`src/rtl/ex_mem_pipe_pkg.sv`:
```
// Shared definitions for the EX/MEM pipeline stage: exception codes,
// FSM state encoding and the branch-resolution helper.
package ex_mem_pipe_pkg;

    localparam logic [31:0] EXC_NONE      = 32'h0000_0000;
    localparam logic [31:0] EXC_OVERFLOW  = 32'h0000_0001;
    localparam logic [31:0] EXC_UNDERFLOW = 32'h0000_0002;

    typedef enum logic {
        EXMEM_RUN      = 1'b0,
        EXMEM_EXC_HOLD = 1'b1
    } exmem_state_e;

    // beq is taken on zero, bne on non-zero
    function automatic logic branch_resolve(input logic alu_zero, input logic branch_ne);
        return alu_zero ^ branch_ne;
    endfunction

endpackage

```
`src/rtl/ex_mem_pipe_if.sv`:
```
// Execute-side and memory-side valid/ready buses of the EX/MEM stage.
// master = surrounding pipeline, slave = the EX/MEM stage itself.
interface ex_mem_pipe_if #(
    parameter int unsigned XLEN       = 32,
    parameter int unsigned REG_ADDR_W = 5
);
    logic                  ex_valid;
    logic                  ex_ready;
    logic [XLEN-1:0]       ex_alu_result;
    logic                  ex_alu_zero;
    logic [31:0]           ex_exc_code;
    logic [XLEN-1:0]       ex_pc;
    logic [REG_ADDR_W-1:0] ex_rd;
    logic                  ex_reg_write;
    logic                  ex_mem_read;
    logic                  ex_mem_write;
    logic [XLEN-1:0]       ex_store_data;
    logic                  ex_is_branch;
    logic                  ex_branch_ne;
    logic [XLEN-1:0]       ex_branch_target;

    logic                  mem_ready;
    logic                  mem_valid;
    logic [XLEN-1:0]       mem_alu_result;
    logic [XLEN-1:0]       mem_store_data;
    logic [XLEN-1:0]       mem_pc;
    logic [REG_ADDR_W-1:0] mem_rd;
    logic                  mem_reg_write;
    logic                  mem_mem_read;
    logic                  mem_mem_write;

    modport master (
        output ex_valid, ex_alu_result, ex_alu_zero, ex_exc_code, ex_pc, ex_rd,
               ex_reg_write, ex_mem_read, ex_mem_write, ex_store_data,
               ex_is_branch, ex_branch_ne, ex_branch_target, mem_ready,
        input  ex_ready, mem_valid, mem_alu_result, mem_store_data, mem_pc, mem_rd,
               mem_reg_write, mem_mem_read, mem_mem_write
    );

    modport slave (
        input  ex_valid, ex_alu_result, ex_alu_zero, ex_exc_code, ex_pc, ex_rd,
               ex_reg_write, ex_mem_read, ex_mem_write, ex_store_data,
               ex_is_branch, ex_branch_ne, ex_branch_target, mem_ready,
        output ex_ready, mem_valid, mem_alu_result, mem_store_data, mem_pc, mem_rd,
               mem_reg_write, mem_mem_read, mem_mem_write
    );

endinterface

```
`src/rtl/ex_mem_perf.sv`:
```
// Performance counter bank for the EX/MEM stage (present only when
// EX_MEM_PERF_CNT_EN is defined); all counters wrap at 2^32.
module ex_mem_perf (
    input  logic        clk,
    input  logic        reset,
    input  logic        inc_accepted,
    input  logic        inc_stall,
    input  logic        inc_exception,
    output logic [31:0] perf_accepted,
    output logic [31:0] perf_stall_cycles,
    output logic [31:0] perf_exceptions
);

    always_ff @(posedge clk or negedge reset) begin
        if (!reset) begin
            perf_accepted     <= '0;
            perf_stall_cycles <= '0;
            perf_exceptions   <= '0;
        end else begin
            if (inc_accepted)  perf_accepted     <= perf_accepted + 32'd1;
            if (inc_stall)     perf_stall_cycles <= perf_stall_cycles + 32'd1;
            if (inc_exception) perf_exceptions   <= perf_exceptions + 32'd1;
        end
    end

endmodule

```
`src/rtl/ex_mem_pipe.sv`:
```
// EX/MEM pipeline stage: one-entry buffer, branch resolution, sticky exception
// capture and forwarding tap. Optional counters under EX_MEM_PERF_CNT_EN.
module ex_mem_pipe
    import ex_mem_pipe_pkg::*;
#(
    parameter int unsigned XLEN       = 32,
    parameter int unsigned REG_ADDR_W = 5
) (
    input  logic                  clk,
    input  logic                  reset,
    ex_mem_pipe_if.slave          bus,
    input  logic                  flush,
    output logic                  branch_taken,
    output logic [XLEN-1:0]       branch_target,
    output logic                  exc_pending,
    output logic [31:0]           exc_code_q,
    output logic [XLEN-1:0]       exc_pc_q,
    input  logic                  exc_ack,
    output logic                  fwd_valid,
    output logic [REG_ADDR_W-1:0] fwd_rd,
    output logic [XLEN-1:0]       fwd_data
`ifdef EX_MEM_PERF_CNT_EN
    ,
    output logic [31:0]           perf_accepted,
    output logic [31:0]           perf_stall_cycles,
    output logic [31:0]           perf_exceptions
`endif
);

    exmem_state_e state, state_next;
    logic         accept;
    logic         exc_in;
    logic         take_ok;

    assign accept  = bus.ex_valid && bus.ex_ready;
    assign exc_in  = accept && (bus.ex_exc_code != EXC_NONE);
    assign take_ok = accept && (bus.ex_exc_code == EXC_NONE);

    always_ff @(posedge clk or negedge reset) begin
        if (!reset) state <= EXMEM_RUN;
        else        state <= state_next;
    end

    always_comb begin
        state_next = state;
        unique case (state)
            EXMEM_RUN:      if (exc_in)  state_next = EXMEM_EXC_HOLD;
            EXMEM_EXC_HOLD: if (exc_ack) state_next = EXMEM_RUN;
            default:        state_next = EXMEM_RUN;
        endcase
    end

    always_comb begin
        bus.ex_ready = (state == EXMEM_RUN) && !flush && (!bus.mem_valid || bus.mem_ready);
    end

    // Payload is only rewritten on accept; a drain merely clears mem_valid.
    always_ff @(posedge clk or negedge reset) begin
        if (!reset) begin
            bus.mem_valid      <= 1'b0;
            bus.mem_alu_result <= '0;
            bus.mem_store_data <= '0;
            bus.mem_pc         <= '0;
            bus.mem_rd         <= '0;
            bus.mem_reg_write  <= 1'b0;
            bus.mem_mem_read   <= 1'b0;
            bus.mem_mem_write  <= 1'b0;
            branch_taken       <= 1'b0;
            branch_target      <= '0;
        end else if (flush) begin
            bus.mem_valid <= 1'b0;
            branch_taken  <= 1'b0;
        end else if (take_ok) begin
            bus.mem_valid      <= 1'b1;
            bus.mem_alu_result <= bus.ex_alu_result;
            bus.mem_store_data <= bus.ex_store_data;
            bus.mem_pc         <= bus.ex_pc;
            bus.mem_rd         <= bus.ex_rd;
            bus.mem_reg_write  <= bus.ex_reg_write && !bus.ex_is_branch;
            bus.mem_mem_read   <= bus.ex_mem_read  && !bus.ex_is_branch;
            bus.mem_mem_write  <= bus.ex_mem_write && !bus.ex_is_branch;
            branch_taken       <= bus.ex_is_branch &&
                                  branch_resolve(bus.ex_alu_zero, bus.ex_branch_ne);
            if (bus.ex_is_branch && branch_resolve(bus.ex_alu_zero, bus.ex_branch_ne))
                branch_target <= bus.ex_branch_target;
        end else begin
            branch_taken <= 1'b0;
            if (bus.mem_ready) bus.mem_valid <= 1'b0;
        end
    end

    always_ff @(posedge clk or negedge reset) begin
        if (!reset) begin
            exc_pending <= 1'b0;
            exc_code_q  <= '0;
            exc_pc_q    <= '0;
        end else if (exc_in) begin
            exc_pending <= 1'b1;
            exc_code_q  <= bus.ex_exc_code;
            exc_pc_q    <= bus.ex_pc;
        end else if ((state == EXMEM_EXC_HOLD) && exc_ack) begin
            exc_pending <= 1'b0;
        end
    end

    assign fwd_valid = bus.mem_valid && bus.mem_reg_write && (bus.mem_rd != '0);
    assign fwd_rd    = bus.mem_rd;
    assign fwd_data  = bus.mem_alu_result;

`ifdef EX_MEM_PERF_CNT_EN
    logic stall;
    assign stall = bus.ex_valid && !bus.ex_ready;

    ex_mem_perf u_perf (
        .clk               (clk),
        .reset             (reset),
        .inc_accepted      (take_ok),
        .inc_stall         (stall),
        .inc_exception     (exc_in),
        .perf_accepted     (perf_accepted),
        .perf_stall_cycles (perf_stall_cycles),
        .perf_exceptions   (perf_exceptions)
    );
`endif

endmodule

```
`src/flat_wrapper.sv`:
```
// flat-port wrapper written by rule: the top's interface ports become plain ports
module ex_mem_pipe_flat import ex_mem_pipe_pkg::*;
#(
    parameter int unsigned XLEN       = 32,
    parameter int unsigned REG_ADDR_W = 5
)
  (clk, reset, flush, branch_taken, branch_target, exc_pending, exc_code_q, exc_pc_q, exc_ack, fwd_valid, fwd_rd, fwd_data, bus_ex_valid, bus_ex_alu_result, bus_ex_alu_zero, bus_ex_exc_code, bus_ex_pc, bus_ex_rd, bus_ex_reg_write, bus_ex_mem_read, bus_ex_mem_write, bus_ex_store_data, bus_ex_is_branch, bus_ex_branch_ne, bus_ex_branch_target, bus_mem_ready, bus_ex_ready, bus_mem_valid, bus_mem_alu_result, bus_mem_store_data, bus_mem_pc, bus_mem_rd, bus_mem_reg_write, bus_mem_mem_read, bus_mem_mem_write);
  ex_mem_pipe_if #(.XLEN(XLEN), .REG_ADDR_W(REG_ADDR_W)) bus_i ();
  input  logic clk;
  input  logic reset;
  input  logic flush;
  output logic branch_taken;
  output logic [XLEN-1:0] branch_target;
  output logic exc_pending;
  output logic [31:0] exc_code_q;
  output logic [XLEN-1:0] exc_pc_q;
  input  logic exc_ack;
  output logic fwd_valid;
  output logic [REG_ADDR_W-1:0] fwd_rd;
  output logic [XLEN-1:0] fwd_data;
  input wire logic [$bits(bus_i.ex_valid)-1:0] bus_ex_valid;
  input wire logic [$bits(bus_i.ex_alu_result)-1:0] bus_ex_alu_result;
  input wire logic [$bits(bus_i.ex_alu_zero)-1:0] bus_ex_alu_zero;
  input wire logic [$bits(bus_i.ex_exc_code)-1:0] bus_ex_exc_code;
  input wire logic [$bits(bus_i.ex_pc)-1:0] bus_ex_pc;
  input wire logic [$bits(bus_i.ex_rd)-1:0] bus_ex_rd;
  input wire logic [$bits(bus_i.ex_reg_write)-1:0] bus_ex_reg_write;
  input wire logic [$bits(bus_i.ex_mem_read)-1:0] bus_ex_mem_read;
  input wire logic [$bits(bus_i.ex_mem_write)-1:0] bus_ex_mem_write;
  input wire logic [$bits(bus_i.ex_store_data)-1:0] bus_ex_store_data;
  input wire logic [$bits(bus_i.ex_is_branch)-1:0] bus_ex_is_branch;
  input wire logic [$bits(bus_i.ex_branch_ne)-1:0] bus_ex_branch_ne;
  input wire logic [$bits(bus_i.ex_branch_target)-1:0] bus_ex_branch_target;
  input wire logic [$bits(bus_i.mem_ready)-1:0] bus_mem_ready;
  output wire logic [$bits(bus_i.ex_ready)-1:0] bus_ex_ready;
  output wire logic [$bits(bus_i.mem_valid)-1:0] bus_mem_valid;
  output wire logic [$bits(bus_i.mem_alu_result)-1:0] bus_mem_alu_result;
  output wire logic [$bits(bus_i.mem_store_data)-1:0] bus_mem_store_data;
  output wire logic [$bits(bus_i.mem_pc)-1:0] bus_mem_pc;
  output wire logic [$bits(bus_i.mem_rd)-1:0] bus_mem_rd;
  output wire logic [$bits(bus_i.mem_reg_write)-1:0] bus_mem_reg_write;
  output wire logic [$bits(bus_i.mem_mem_read)-1:0] bus_mem_mem_read;
  output wire logic [$bits(bus_i.mem_mem_write)-1:0] bus_mem_mem_write;
  assign bus_i.ex_valid = bus_ex_valid;
  assign bus_i.ex_alu_result = bus_ex_alu_result;
  assign bus_i.ex_alu_zero = bus_ex_alu_zero;
  assign bus_i.ex_exc_code = bus_ex_exc_code;
  assign bus_i.ex_pc = bus_ex_pc;
  assign bus_i.ex_rd = bus_ex_rd;
  assign bus_i.ex_reg_write = bus_ex_reg_write;
  assign bus_i.ex_mem_read = bus_ex_mem_read;
  assign bus_i.ex_mem_write = bus_ex_mem_write;
  assign bus_i.ex_store_data = bus_ex_store_data;
  assign bus_i.ex_is_branch = bus_ex_is_branch;
  assign bus_i.ex_branch_ne = bus_ex_branch_ne;
  assign bus_i.ex_branch_target = bus_ex_branch_target;
  assign bus_i.mem_ready = bus_mem_ready;
  assign bus_ex_ready = bus_i.ex_ready;
  assign bus_mem_valid = bus_i.mem_valid;
  assign bus_mem_alu_result = bus_i.mem_alu_result;
  assign bus_mem_store_data = bus_i.mem_store_data;
  assign bus_mem_pc = bus_i.mem_pc;
  assign bus_mem_rd = bus_i.mem_rd;
  assign bus_mem_reg_write = bus_i.mem_reg_write;
  assign bus_mem_mem_read = bus_i.mem_mem_read;
  assign bus_mem_mem_write = bus_i.mem_mem_write;
  ex_mem_pipe #(.XLEN(XLEN), .REG_ADDR_W(REG_ADDR_W)) u_core (.clk(clk), .reset(reset), .bus(bus_i), .flush(flush), .branch_taken(branch_taken), .branch_target(branch_target), .exc_pending(exc_pending), .exc_code_q(exc_code_q), .exc_pc_q(exc_pc_q), .exc_ack(exc_ack), .fwd_valid(fwd_valid), .fwd_rd(fwd_rd), .fwd_data(fwd_data));
endmodule
```
`config.mk`:
```
export PLATFORM = ihp-sg13g2
export DESIGN_NAME = ex_mem_pipe_flat
export DESIGN_NICKNAME = d
export VERILOG_FILES = /design/src/rtl/ex_mem_pipe_pkg.sv /design/src/rtl/ex_mem_pipe_if.sv /design/src/rtl/ex_mem_perf.sv /design/src/rtl/ex_mem_pipe.sv /design/src/flat_wrapper.sv
export SDC_FILE = /design/constraint.sdc
export NUM_CORES = 1
export LEC_CHECK = 0
export ABC_AREA = 1
export BUFFER_PORTS_ARGS = -buffer_cell sg13g2_buf_2
export CAP_MARGIN = 15
export CORE_ASPECT_RATIO = 1.2
export CORE_MARGIN = 25
export CORE_UTILIZATION = 49
export DETAILED_ROUTE_END_ITERATION = 8
export GPL_ROUTABILITY_DRIVEN = 0
export MAX_ROUTING_LAYER = Metal4
export PLACE_DENSITY = 0.93
export SYNTH_ARGS = -nofsm -noshare
export SYNTH_HDL_FRONTEND = slang
export SYNTH_SLANG_ARGS = --single-unit
```
`constraint.sdc`:
```
create_clock -name clk -period 1.4 [get_ports clk]
set_input_delay 0.28 -clock clk [delete_from_list [all_inputs] [get_ports clk]]
set_output_delay 0.28 -clock clk [all_outputs]
set_load 0.05 [all_outputs]
```
## Yosys cells after proc, flatten, opt, wreduce, memory -nomap -nowiden

Index checks and enable logic that the tools add are counted.

| operators by class | value |
|---|---|
| muxes and demuxes | 10 |
| bitwise gates (word level) | 3 |
| reductions and logical operators | 23 |

Operator list:

| cell | number |
|---|---|
| $logic_not A32 Y1 | 1 |
| $reduce_bool A32 Y1 | 1 |
| $logic_and A1 B1 Y1 | 12 |
| $mux W1 | 9 |
| $reduce_bool A5 Y1 | 1 |
| $logic_not A1 Y1 | 3 |
| $reduce_and A3 Y1 | 1 |
| $reduce_bool A3 Y1 | 1 |
| $not A1 Y1 | 2 |
| $pmux W1 S2 | 1 |
| $reduce_and A2 Y1 | 1 |
| $reduce_bool A2 Y1 | 1 |
| $logic_or A1 B1 Y1 | 1 |
| $xor A1 B1 Y1 | 1 |

| word-level totals | value |
|---|---|
| bits in registers | 204 |
| logic and storage cells | 50 |

## Depth between registers and ports, before layout

Gate-level depths: netlist (run 1).

| depth | value |
|---|---|
| depth in word-level cells | 7 |
| gate-level depth with buffers | 12 |
| gate-level depth less buffers | 8 |

## Worst setup path before layout (run 1)

OpenSTA, ideal clock, no wires.

| path | value |
|---|---|
| path type | register to register |
| start point | reg u_core.bus.mem_valid (netlist name) |
| end point | reg u_core.exc_code_q[0] |
| data arrival time | 1.360 ns |
| cell stages (with the launch flop) | 12 |
| path buffers | 4 |
| setup time | 0.127 ns |
| path slack | -0.087 ns |
| cell sequence | dfrbpq_1 -> inv_1 -> nor2_1 -> nor3_2 -> and2_1 -> buf_8 -> nor2b_2 -> buf_4 -> buf_16 -> buf_8 -> nand2_1 -> o21ai_1 |

| on the way | value |
|---|---|
| cells in the longest elaborated chain, start to end | 5 |

RTL lines:

| what | line | RTL |
|---|---|---|
| $logic_not A1 Y1 | ex_mem_pipe.sv:54 | `bus.ex_ready = (state == EXMEM_RUN) && !flush && (!bus.mem_valid \|\| bus.mem_ready);` |
| $logic_or A1 B1 Y1 | ex_mem_pipe.sv:54 |  |
| $logic_and A1 B1 Y1 | ex_mem_pipe.sv:54 |  |
| via bus_ex_ready | flat_wrapper.sv:35 | `output wire logic [$bits(bus_i.ex_ready)-1:0] bus_ex_ready;` |
| $logic_and A1 B1 Y1 | ex_mem_pipe.sv:35 | `assign accept = bus.ex_valid && bus.ex_ready;` |
| $logic_and A1 B1 Y1 | ex_mem_pipe.sv:36 | `assign exc_in = accept && (bus.ex_exc_code != EXC_NONE);` |
| end signal: assignment | ex_mem_pipe.sv:99 | `exc_code_q <= bus.ex_exc_code;` |
| end: declaration | ex_mem_pipe.sv:16 | `output logic [31:0] exc_code_q,` |

The timed path passes the listed nets, and every way through them passes these cells.
A chain may end at the register's enable or synchronous reset.

## Worst setup path after layout (run 1)

| path | value |
|---|---|
| start point | reg u_core.bus.mem_valid (netlist name) |
| end point | reg u_core.exc_pc_q[6] |

| on the way | value |
|---|---|
| cells in the longest elaborated chain, start to end | 5 |

RTL lines:

| what | line | RTL |
|---|---|---|
| $logic_not A1 Y1 | ex_mem_pipe.sv:54 |  |
| $logic_or A1 B1 Y1 | ex_mem_pipe.sv:54 |  |
| $logic_and A1 B1 Y1 | ex_mem_pipe.sv:54 |  |
| $logic_and A1 B1 Y1 | ex_mem_pipe.sv:35 |  |
| $logic_and A1 B1 Y1 | ex_mem_pipe.sv:36 |  |
| end signal: assignment | ex_mem_pipe.sv:100 | `exc_pc_q <= bus.ex_pc;` |
| end: declaration | ex_mem_pipe.sv:17 | `output logic [XLEN-1:0] exc_pc_q,` |

Every way passes these cells.

==> results.py, run 1 <==
metrics = {
    "status": {
        "status": "finished clean",
    },
    "worst_hold_path": {
        "worstHoldPathCells": 3,
        "hold_class": "primary input to flip-flop",
        "min_to": "u_core.exc_code_q[19]",
        "worstHoldStart": "bus_ex_exc_code[19]",
    },
    "sta": {
        "hold_slack_ns": 0.157,
        "finalHoldViolCount": 0,
        "drv_fanout": 0,
        "max_freq_mhz": 747,
        "worst_pin_slew_ns": 0.256,
        "layout_setup_ws_ns": 0.0616,
        "setup_violations": 0,
        "fin_crit_ns": 1.34,
        "skew_ns": 0.00607,
        "relSlewSlack": 0.898,
        "slew_viol_final": 0,
        "min_period_over_period": 0.956,
    },
    "critical_path": {
        "reg2reg_depth": 10,
        "critPathLaunchType": "flip-flop",
        "r2r_setup_slack_ns": 0.06,
        "critPathKind": "flip-flop to flip-flop",
        "end_kind": "flip-flop",
        "r2r-end": "u_core.exc_pc_q[6]",
        "critPathArrivalTime_ns": 1.49,
        "required_ns": 1.55,
        "r2r_start": "u_core.bus.mem_valid",
        "cp_max_fo": 8,
        "crit_start": "u_core.bus.mem_valid",
    },
    "cells_and_area": {
        "area.growth.synth_to_final_pct": 37.1,
        "diodes": 0,
        "layout_commonest_cell": "buf_2",
        "drive_gt1_frac": 0.376,
        "final_cell_mix": "buf_2 (448), nand2_1 (247), dfrbpq_1 (203), inv_1 (169), o21ai_1 (169)",
        "stdcell_area_sq_mm": 0.0219,
        "nNetsFinal": 1644,
    },
    "power_and_ir_drop": {
        "power_frac_comb": 0.111,
        "power_mw": 14.9,
        "p_clk_frac": 0.322,
        "pwr-share-seq": 0.568,
        "p_int_mw": 12.0,
        "powerDensity_mw_per_mm2": 681,
        "ir_worst_vdd_mv": 15.4,
        "swShare": 0.193,
        "leakage_nw": 817,
        "p_switching_mw": 2.89,
    },
    "routing": {
        "wl_metal3_mm": 18.7,
        "avgViaCountPerCell": 5.68,
        "dr.pass1.iters": 5,
        "route.detailed.drc": 0,
        "finalWirelength_mm": 45.6,
        "wl_metal4_mm": 2.63,
        "via_count": 8342,
        "wl_per_cell_microns": 31.0,
        "drt-initial-drc-count": 712,
        "ant_nets": 0,
        "wl_metal2_mm": 24.3,
    },
    "clock_network": {
        "clk_latency_ns": 0.29,
        "ctsHoldBuffers": 0,
        "numCtsBuffers": 31,
        "cts_max_level": 2,
        "root_buffer": "buf_8",
        "clk_pin_slew_ns": 0.03,
        "clkSinkCount": 204,
        "cts_buffer_depth": 3,
        "cts_tree": "built",
    },
    "floorplanning": {
        "tapCellCount": 0,
        "io-pin-count": 419,
        "placementRows": 51,
        "fp.dieW_microns": 215,
        "core_sq_mm": 0.0316,
        "dieArea_sq_mm": 0.0532,
        "die_h_microns": 248,
        "start_util": 0.505,
    },
    "place": {
        "dp_slack_ns": -0.112,
        "hpwl_mm": 37.8,
        "io_buffers": 418,
        "placed_area_sq_mm": 0.0205,
    },
    "yosys": {
        "yosysWarnings": 1,
        "yosysSeqAreaShare": 0.625,
        "synth_area_leaders": "dfrbpq_1 (63%), nand2_1 (11%), o21ai_1 (9.6%), inv_1 (5.8%), nand4_1 (2.2%)",
        "ys.flop_type": "dfrbpq_1",
        "synthesis.nets": 1123,
        "netlist_area_sq_mm": 0.0160,
        "ys_ff_latch": 204,
        "synthCells": 946,
        "yosys.area.top_type_share": 0.625,
        "synthDistinctLibCells": 21,
        "yosysTopAreaCell": "dfrbpq_1",
        "syn_avg_cell_area_sq_um": 16.9,
    },
    "global_route": {
        "grt_pass1_wl_mm": 64.8,
        "grt_start_max_net_pins": 9,
        "track_usage": 0.149,
        "metal2_usage": 0.287,
        "busiest_layer": "Metal2",
        "grtUsagemetal4": 0.00669,
        "grt.overflow.total": 0,
        "antenna_found_initial": 0,
        "grt_pass1_vias": 8200,
        "metal3_usage": 0.154,
    },
    "run": {
        "maxCapViolCount": 0,
    },
}
layer usage:
metal,share of wire,up-vias
Metal1,-,4103
Metal2,0.53,3901
Metal3,0.41,338
Metal4,0.058,0
Metal5,0,-
synthesized netlist by cell type (2+ instances only):
library cell  instances
nand4_1              32
buf_1                46
o21ai_1             169
buf_8                14
nand2_1             247
buf_2                 9
buf_4                20
dfrbpq_1            204
nor2_1               22
inv_1               170
a21o_1                2
nor3_2                2
repair_timing:
item,CTS,global route
setup buffers,0,4
setup endpoints to repair,0,9
resized for setup,0,2
area by class of cell:
class / instances / area, sq um
clock buffer: 33 / 1390
clock inverter: 1 / 10.9
fill: 1306 / 9740
inverter: 170 / 927
multi-input combinational: 482 / 3980
sequential: 204 / 10000
timing repair buffer: 578 / 5600
how the worst max path moves through the flow:
stage          slack [ns]  cells past startpoint                       end
2_1_floorplan       -0.02                     11      u_core.exc_code_q[0]
3_3_place_gp        -0.01                     11  u_core.branch_target[30]
3_5_place_dp        -0.11                     12       u_core.exc_pc_q[26]
4_1_cts              0.02                     10        u_core.exc_pc_q[5]
5_1_grt            -0.002                     10        u_core.exc_pc_q[6]
6_report             0.06                     10        u_core.exc_pc_q[6]
kinds of logic (layout without fill, tap and decap cells):
family,Yosys count,count (layout),synth area share
AND/OR/NAND/NOR,309,309,0.150
buffers and inverters,260,782,0.126
flip-flops,204,204,0.625
AO/OA/AOI/OAI,172,172,0.0981
XOR/XNOR,1,1,0.000908
power groups by stage:
stage	logic, mW	registers [mW]	clock network, mW
floorplan	0.350	9.11	0
global placement	1.60	8.52	0
detailed placement	1.65	8.52	0
CTS	1.65	8.47	4.83
global route	1.75	8.49	5.02
finish	1.65	8.47	4.80
state kept, by name, indices dropped and copies added, names as in the netlist:
register,cells
u_core.branch_taken,1
u_core.bus.mem_pc,32
u_core.bus.mem_rd,5
u_core.branch_target,32
u_core.exc_code_q,32
u_core.state,1
u_core.exc_pending,1
u_core.bus.mem_reg_write,1
u_core.bus.mem_valid,1
u_core.bus.mem_mem_read,1
u_core.exc_pc_q,32
u_core.bus.mem_mem_write,1
u_core.bus.mem_alu_result,32
u_core.bus.mem_store_data,32
worst max-delay path, cell delays in order (launching register included):
cell and delay (ns):
dfrbpq_2 0.19, inv_2 0.03, nor2_2 0.03, nor3_2 0.10, and2_2 0.14, nor2b_2 0.20
buf_2 0.14, buf_4 0.12, buf_1 0.11, nand2_1 0.07, o21ai_1 0.06
through the flow:
step	setup TNS, ns	instances	util
global placement	-0.0267	1427	0.646
finish	0	1468	0.692
floorplan	-0.860	946	-
CTS	0	1464	0.691
detailed placement	-2.22	1430	0.647
global route	-0.00172	1468	0.692
(Power assumes the default switching activity.)
==> inputs of run 2 (changes only) <==
CELL_PAD_IN_SITES_DETAIL_PLACEMENT = 0   (was not set)
CELL_PAD_IN_SITES_GLOBAL_PLACEMENT = 2   (was not set)
CORE_UTILIZATION = 27   (was 49)
PLACE_DENSITY = 0.89   (was 0.93)
SYNTH_HIERARCHICAL = 1   (was not set)
clock period = 1.2 ns   (was 1.4 ns; I/O delays follow)
==> results.py, run 2 <==
metrics = {
    "floorplanning": {
        "fp.dieW_microns": 272,
        "io-pin-count": 419,
        "placementRows": 70,
        "start_util": 0.273,
        "dieArea_sq_mm": 0.0860,
        "die_h_microns": 316,
        "tapCellCount": 0,
        "core_sq_mm": 0.0586,
    },
    "sta": {
        "min_period_over_period": 0.958,
        "worst_pin_slew_ns": 0.266,
        "setup_violations": 0,
        "finalHoldViolCount": 0,
        "fin_crit_ns": 1.15,
        "relSlewSlack": 0.894,
        "skew_ns": 0.00955,
        "rsz0062_at_grt": "yes",
        "setup_tns_ns": 0,
        "slew_viol_final": 0,
        "max_freq_mhz": 870,
        "drv_fanout": 0,
    },
    "cells_and_area": {
        "nNetsFinal": 1667,
        "drive_gt1_frac": 0.453,
        "fill_cells": 3693,
        "final_cell_mix": "buf_2 (451), dfrbpq_1 (203), o21ai_1 (170), inv_1 (169), nand2_1 (143)",
        "diodes": 0,
        "area.growth.synth_to_final_pct": 45.1,
        "multi_input_area_sq_mm": 0.00435,
        "seqCellArea_sq_mm": 0.0100,
        "layout_commonest_cell": "buf_2",
    },
    "critical_path": {
        "critPathLaunchType": "flip-flop",
        "max_stage_delay_ns": 0.18,
        "crit_start": "u_core/bus.mem_valid",
        "end_kind": "flip-flop",
        "critPathTopFamily": "buffers and inverters",
        "cp_max_fo": 8,
        "path_buf_inv": 5,
        "r2r_start": "u_core/bus.mem_valid",
        "required_ns": 1.37,
        "critPathKind": "flip-flop to flip-flop",
        "path_cells": "inv_2 -> nor2_2 -> nor3_2 -> and2_2 -> buf_2 -> nand2_2 -> buf_8 -> buf_16 -> buf_1 -> o21ai_1",
        "slowest_stage": "dfrbpq_2",
        "critPathArrivalTime_ns": 1.32,
    },
    "place": {
        "hpwl_mm": 39.1,
        "io_buffers": 418,
    },
    "yosys": {
        "syn_avg_cell_area_sq_um": 16.9,
        "ys_ff_latch": 204,
        "yosysSeqAreaShare": 0.626,
        "synthDistinctLibCells": 21,
        "synth_common_cells": "nand2_1 (247), dfrbpq_1 (204), o21ai_1 (170)",
        "synth.most_common_cell": "nand2_1",
        "synthMuxAreaShare": 0,
        "yosysWarnings": 4,
        "synth_comb_area_leader": "simple AND/OR/NAND/NOR gates",
        "synthCells": 946,
        "synth_area_leaders": "dfrbpq_1 (63%), nand2_1 (11%), o21ai_1 (9.7%), inv_1 (5.8%), nand4_1 (2.2%)",
        "yosys.area_share.simple": 0.149,
        "yosysTopAreaCell": "dfrbpq_1",
        "synthesis.nets": 1123,
        "synth_compound_area_frac": 0.0994,
        "ys.flop_type": "dfrbpq_1",
        "netlist_area_sq_mm": 0.0160,
        "synth-xor-area-share": 0,
        "yosys.area.top_type_share": 0.626,
    },
    "power_and_ir_drop": {
        "leakage_nw": 2380,
        "p_clk_frac": 0.323,
        "swShare": 0.196,
        "powerDensity_mw_per_mm2": 760,
        "power_mw": 17.6,
        "p_int_mw": 14.1,
        "pwr-share-seq": 0.561,
        "ir_worst_vdd_mv": 11.6,
        "p_switching_mw": 3.46,
        "power_frac_comb": 0.117,
    },
    "routing": {
        "via_count": 7708,
        "drt-initial-drc-count": 336,
        "finalWirelength_mm": 46.5,
        "wl_per_cell_microns": 31.2,
        "route.detailed.drc": 0,
        "dr.pass1.iters": 4,
        "ant_nets": 0,
        "avgViaCountPerCell": 5.17,
    },
    "clock_network": {
        "ctsHoldBuffers": 0,
        "cts_buffer_depth": 3,
        "clkSinkCount": 204,
        "clk_latency_ns": 0.31,
        "cts_tree": "built",
        "clk_pin_slew_ns": 0.03,
        "numCtsBuffers": 31,
        "root_buffer": "buf_8",
        "cts_max_level": 2,
    },
    "worst_hold_path": {
        "hold_class": "primary input to flip-flop",
        "worstHoldStart": "bus_ex_exc_code[0]",
    },
    "global_route": {
        "antenna_found_initial": 0,
        "grt_pass1_vias": 8155,
        "grt.overflow.total": 0,
        "grt_pass1_wl_mm": 64.4,
        "grt_start_max_net_pins": 9,
        "track_usage": 0.0934,
    },
    "status": {
        "status": "finished clean",
    },
    "run": {
        "maxCapViolCount": 0,
    },
}
-- run 2: changes by cell type in the layout (fill, tap and decap cells not counted), sizes merged --
cell,before,now
buf,611,634
xnor2,1,0
a21oi,1,2
nor3,3,2
o21ai,169,170
-- run 2: layer usage --
layer / wire length [microns] / vias up / global-route usage
Metal1: - / 4149 / -
Metal2: 24300 / 3503 / 0.158
Metal3: 21900 / 56 / 0.116
Metal4: 235 / 0 / 0
Metal5: 0 / - / -
-- run 2: final cells by class --
cell class              instances  share of cell area
flip-flops and latches        204               0.432
repair buffers                601               0.280
multi-input cells             482               0.188
clock buffers                  33              0.0599
inverters                     170              0.0400
clock inverters                 1            0.000470
-- run 2: repair_timing --
item | 4_1_cts | 5_1_grt
gates cloned | 0 | 0
setup endpoints to repair | 126 | 184
pin swaps | 2 | 4
resized for setup | 18 | 73
setup buffers | 2 | 1
-- run 2: worst min-delay path, stage by stage --
cell and delay [ns]:
buf_2 0.06, nand2_2 0.03, o21ai_1 0.03
-- run 2: power by group through the flow --
stage	Clock, mW	Combinational (mW)	Sequential [mW]
3_3_place_gp	0	1.94	9.94
6_report	5.68	2.05	9.87
2_1_floorplan	0	0.388	10.6
4_1_cts	5.79	1.98	9.87
5_1_grt	6.03	2.19	9.90
3_5_place_dp	0	1.96	9.94
-- run 2: path summary, 6_finish.rpt --
check	to	slack [ns]	depth (start not counted)
min in group asynchronous	u_core/bus.mem_alu_result[17]	0.23	2
hold reg to reg	u_core/bus.mem_store_data[13]	0.28	2
setup reg to reg	u_core/bus.mem_pc[25]	0.05	10
max in group asynchronous	u_core/bus.mem_alu_result[2]	0.58	4
setup / recovery	u_core/bus.mem_pc[25]	0.05	10
hold / removal	u_core/exc_code_q[0]	0.10	3
-- run 2: cell families (layout without fill, tap and decap cells) --
group                  Yosys count  in the layout
AND/OR/NAND/NOR                308            308
buffers and inverters          260            805
flip-flops                     204            204
AO/OA/AOI/OAI                  174            174
-- run 2: through the flow --
step                 util  instances  setup slack, ns  area, sq um  hold slack (ns)
floorplan               -        946           -0.241        16800            0.312
global placement    0.361       1453           -0.359        21100            0.274
detailed placement  0.361       1456           -0.373        21100            0.278
CTS                 0.387       1492          -0.0315        22600           0.0675
global route        0.396       1491          -0.0484        23200           0.0538
finish              0.396       1491           0.0504        23200            0.101
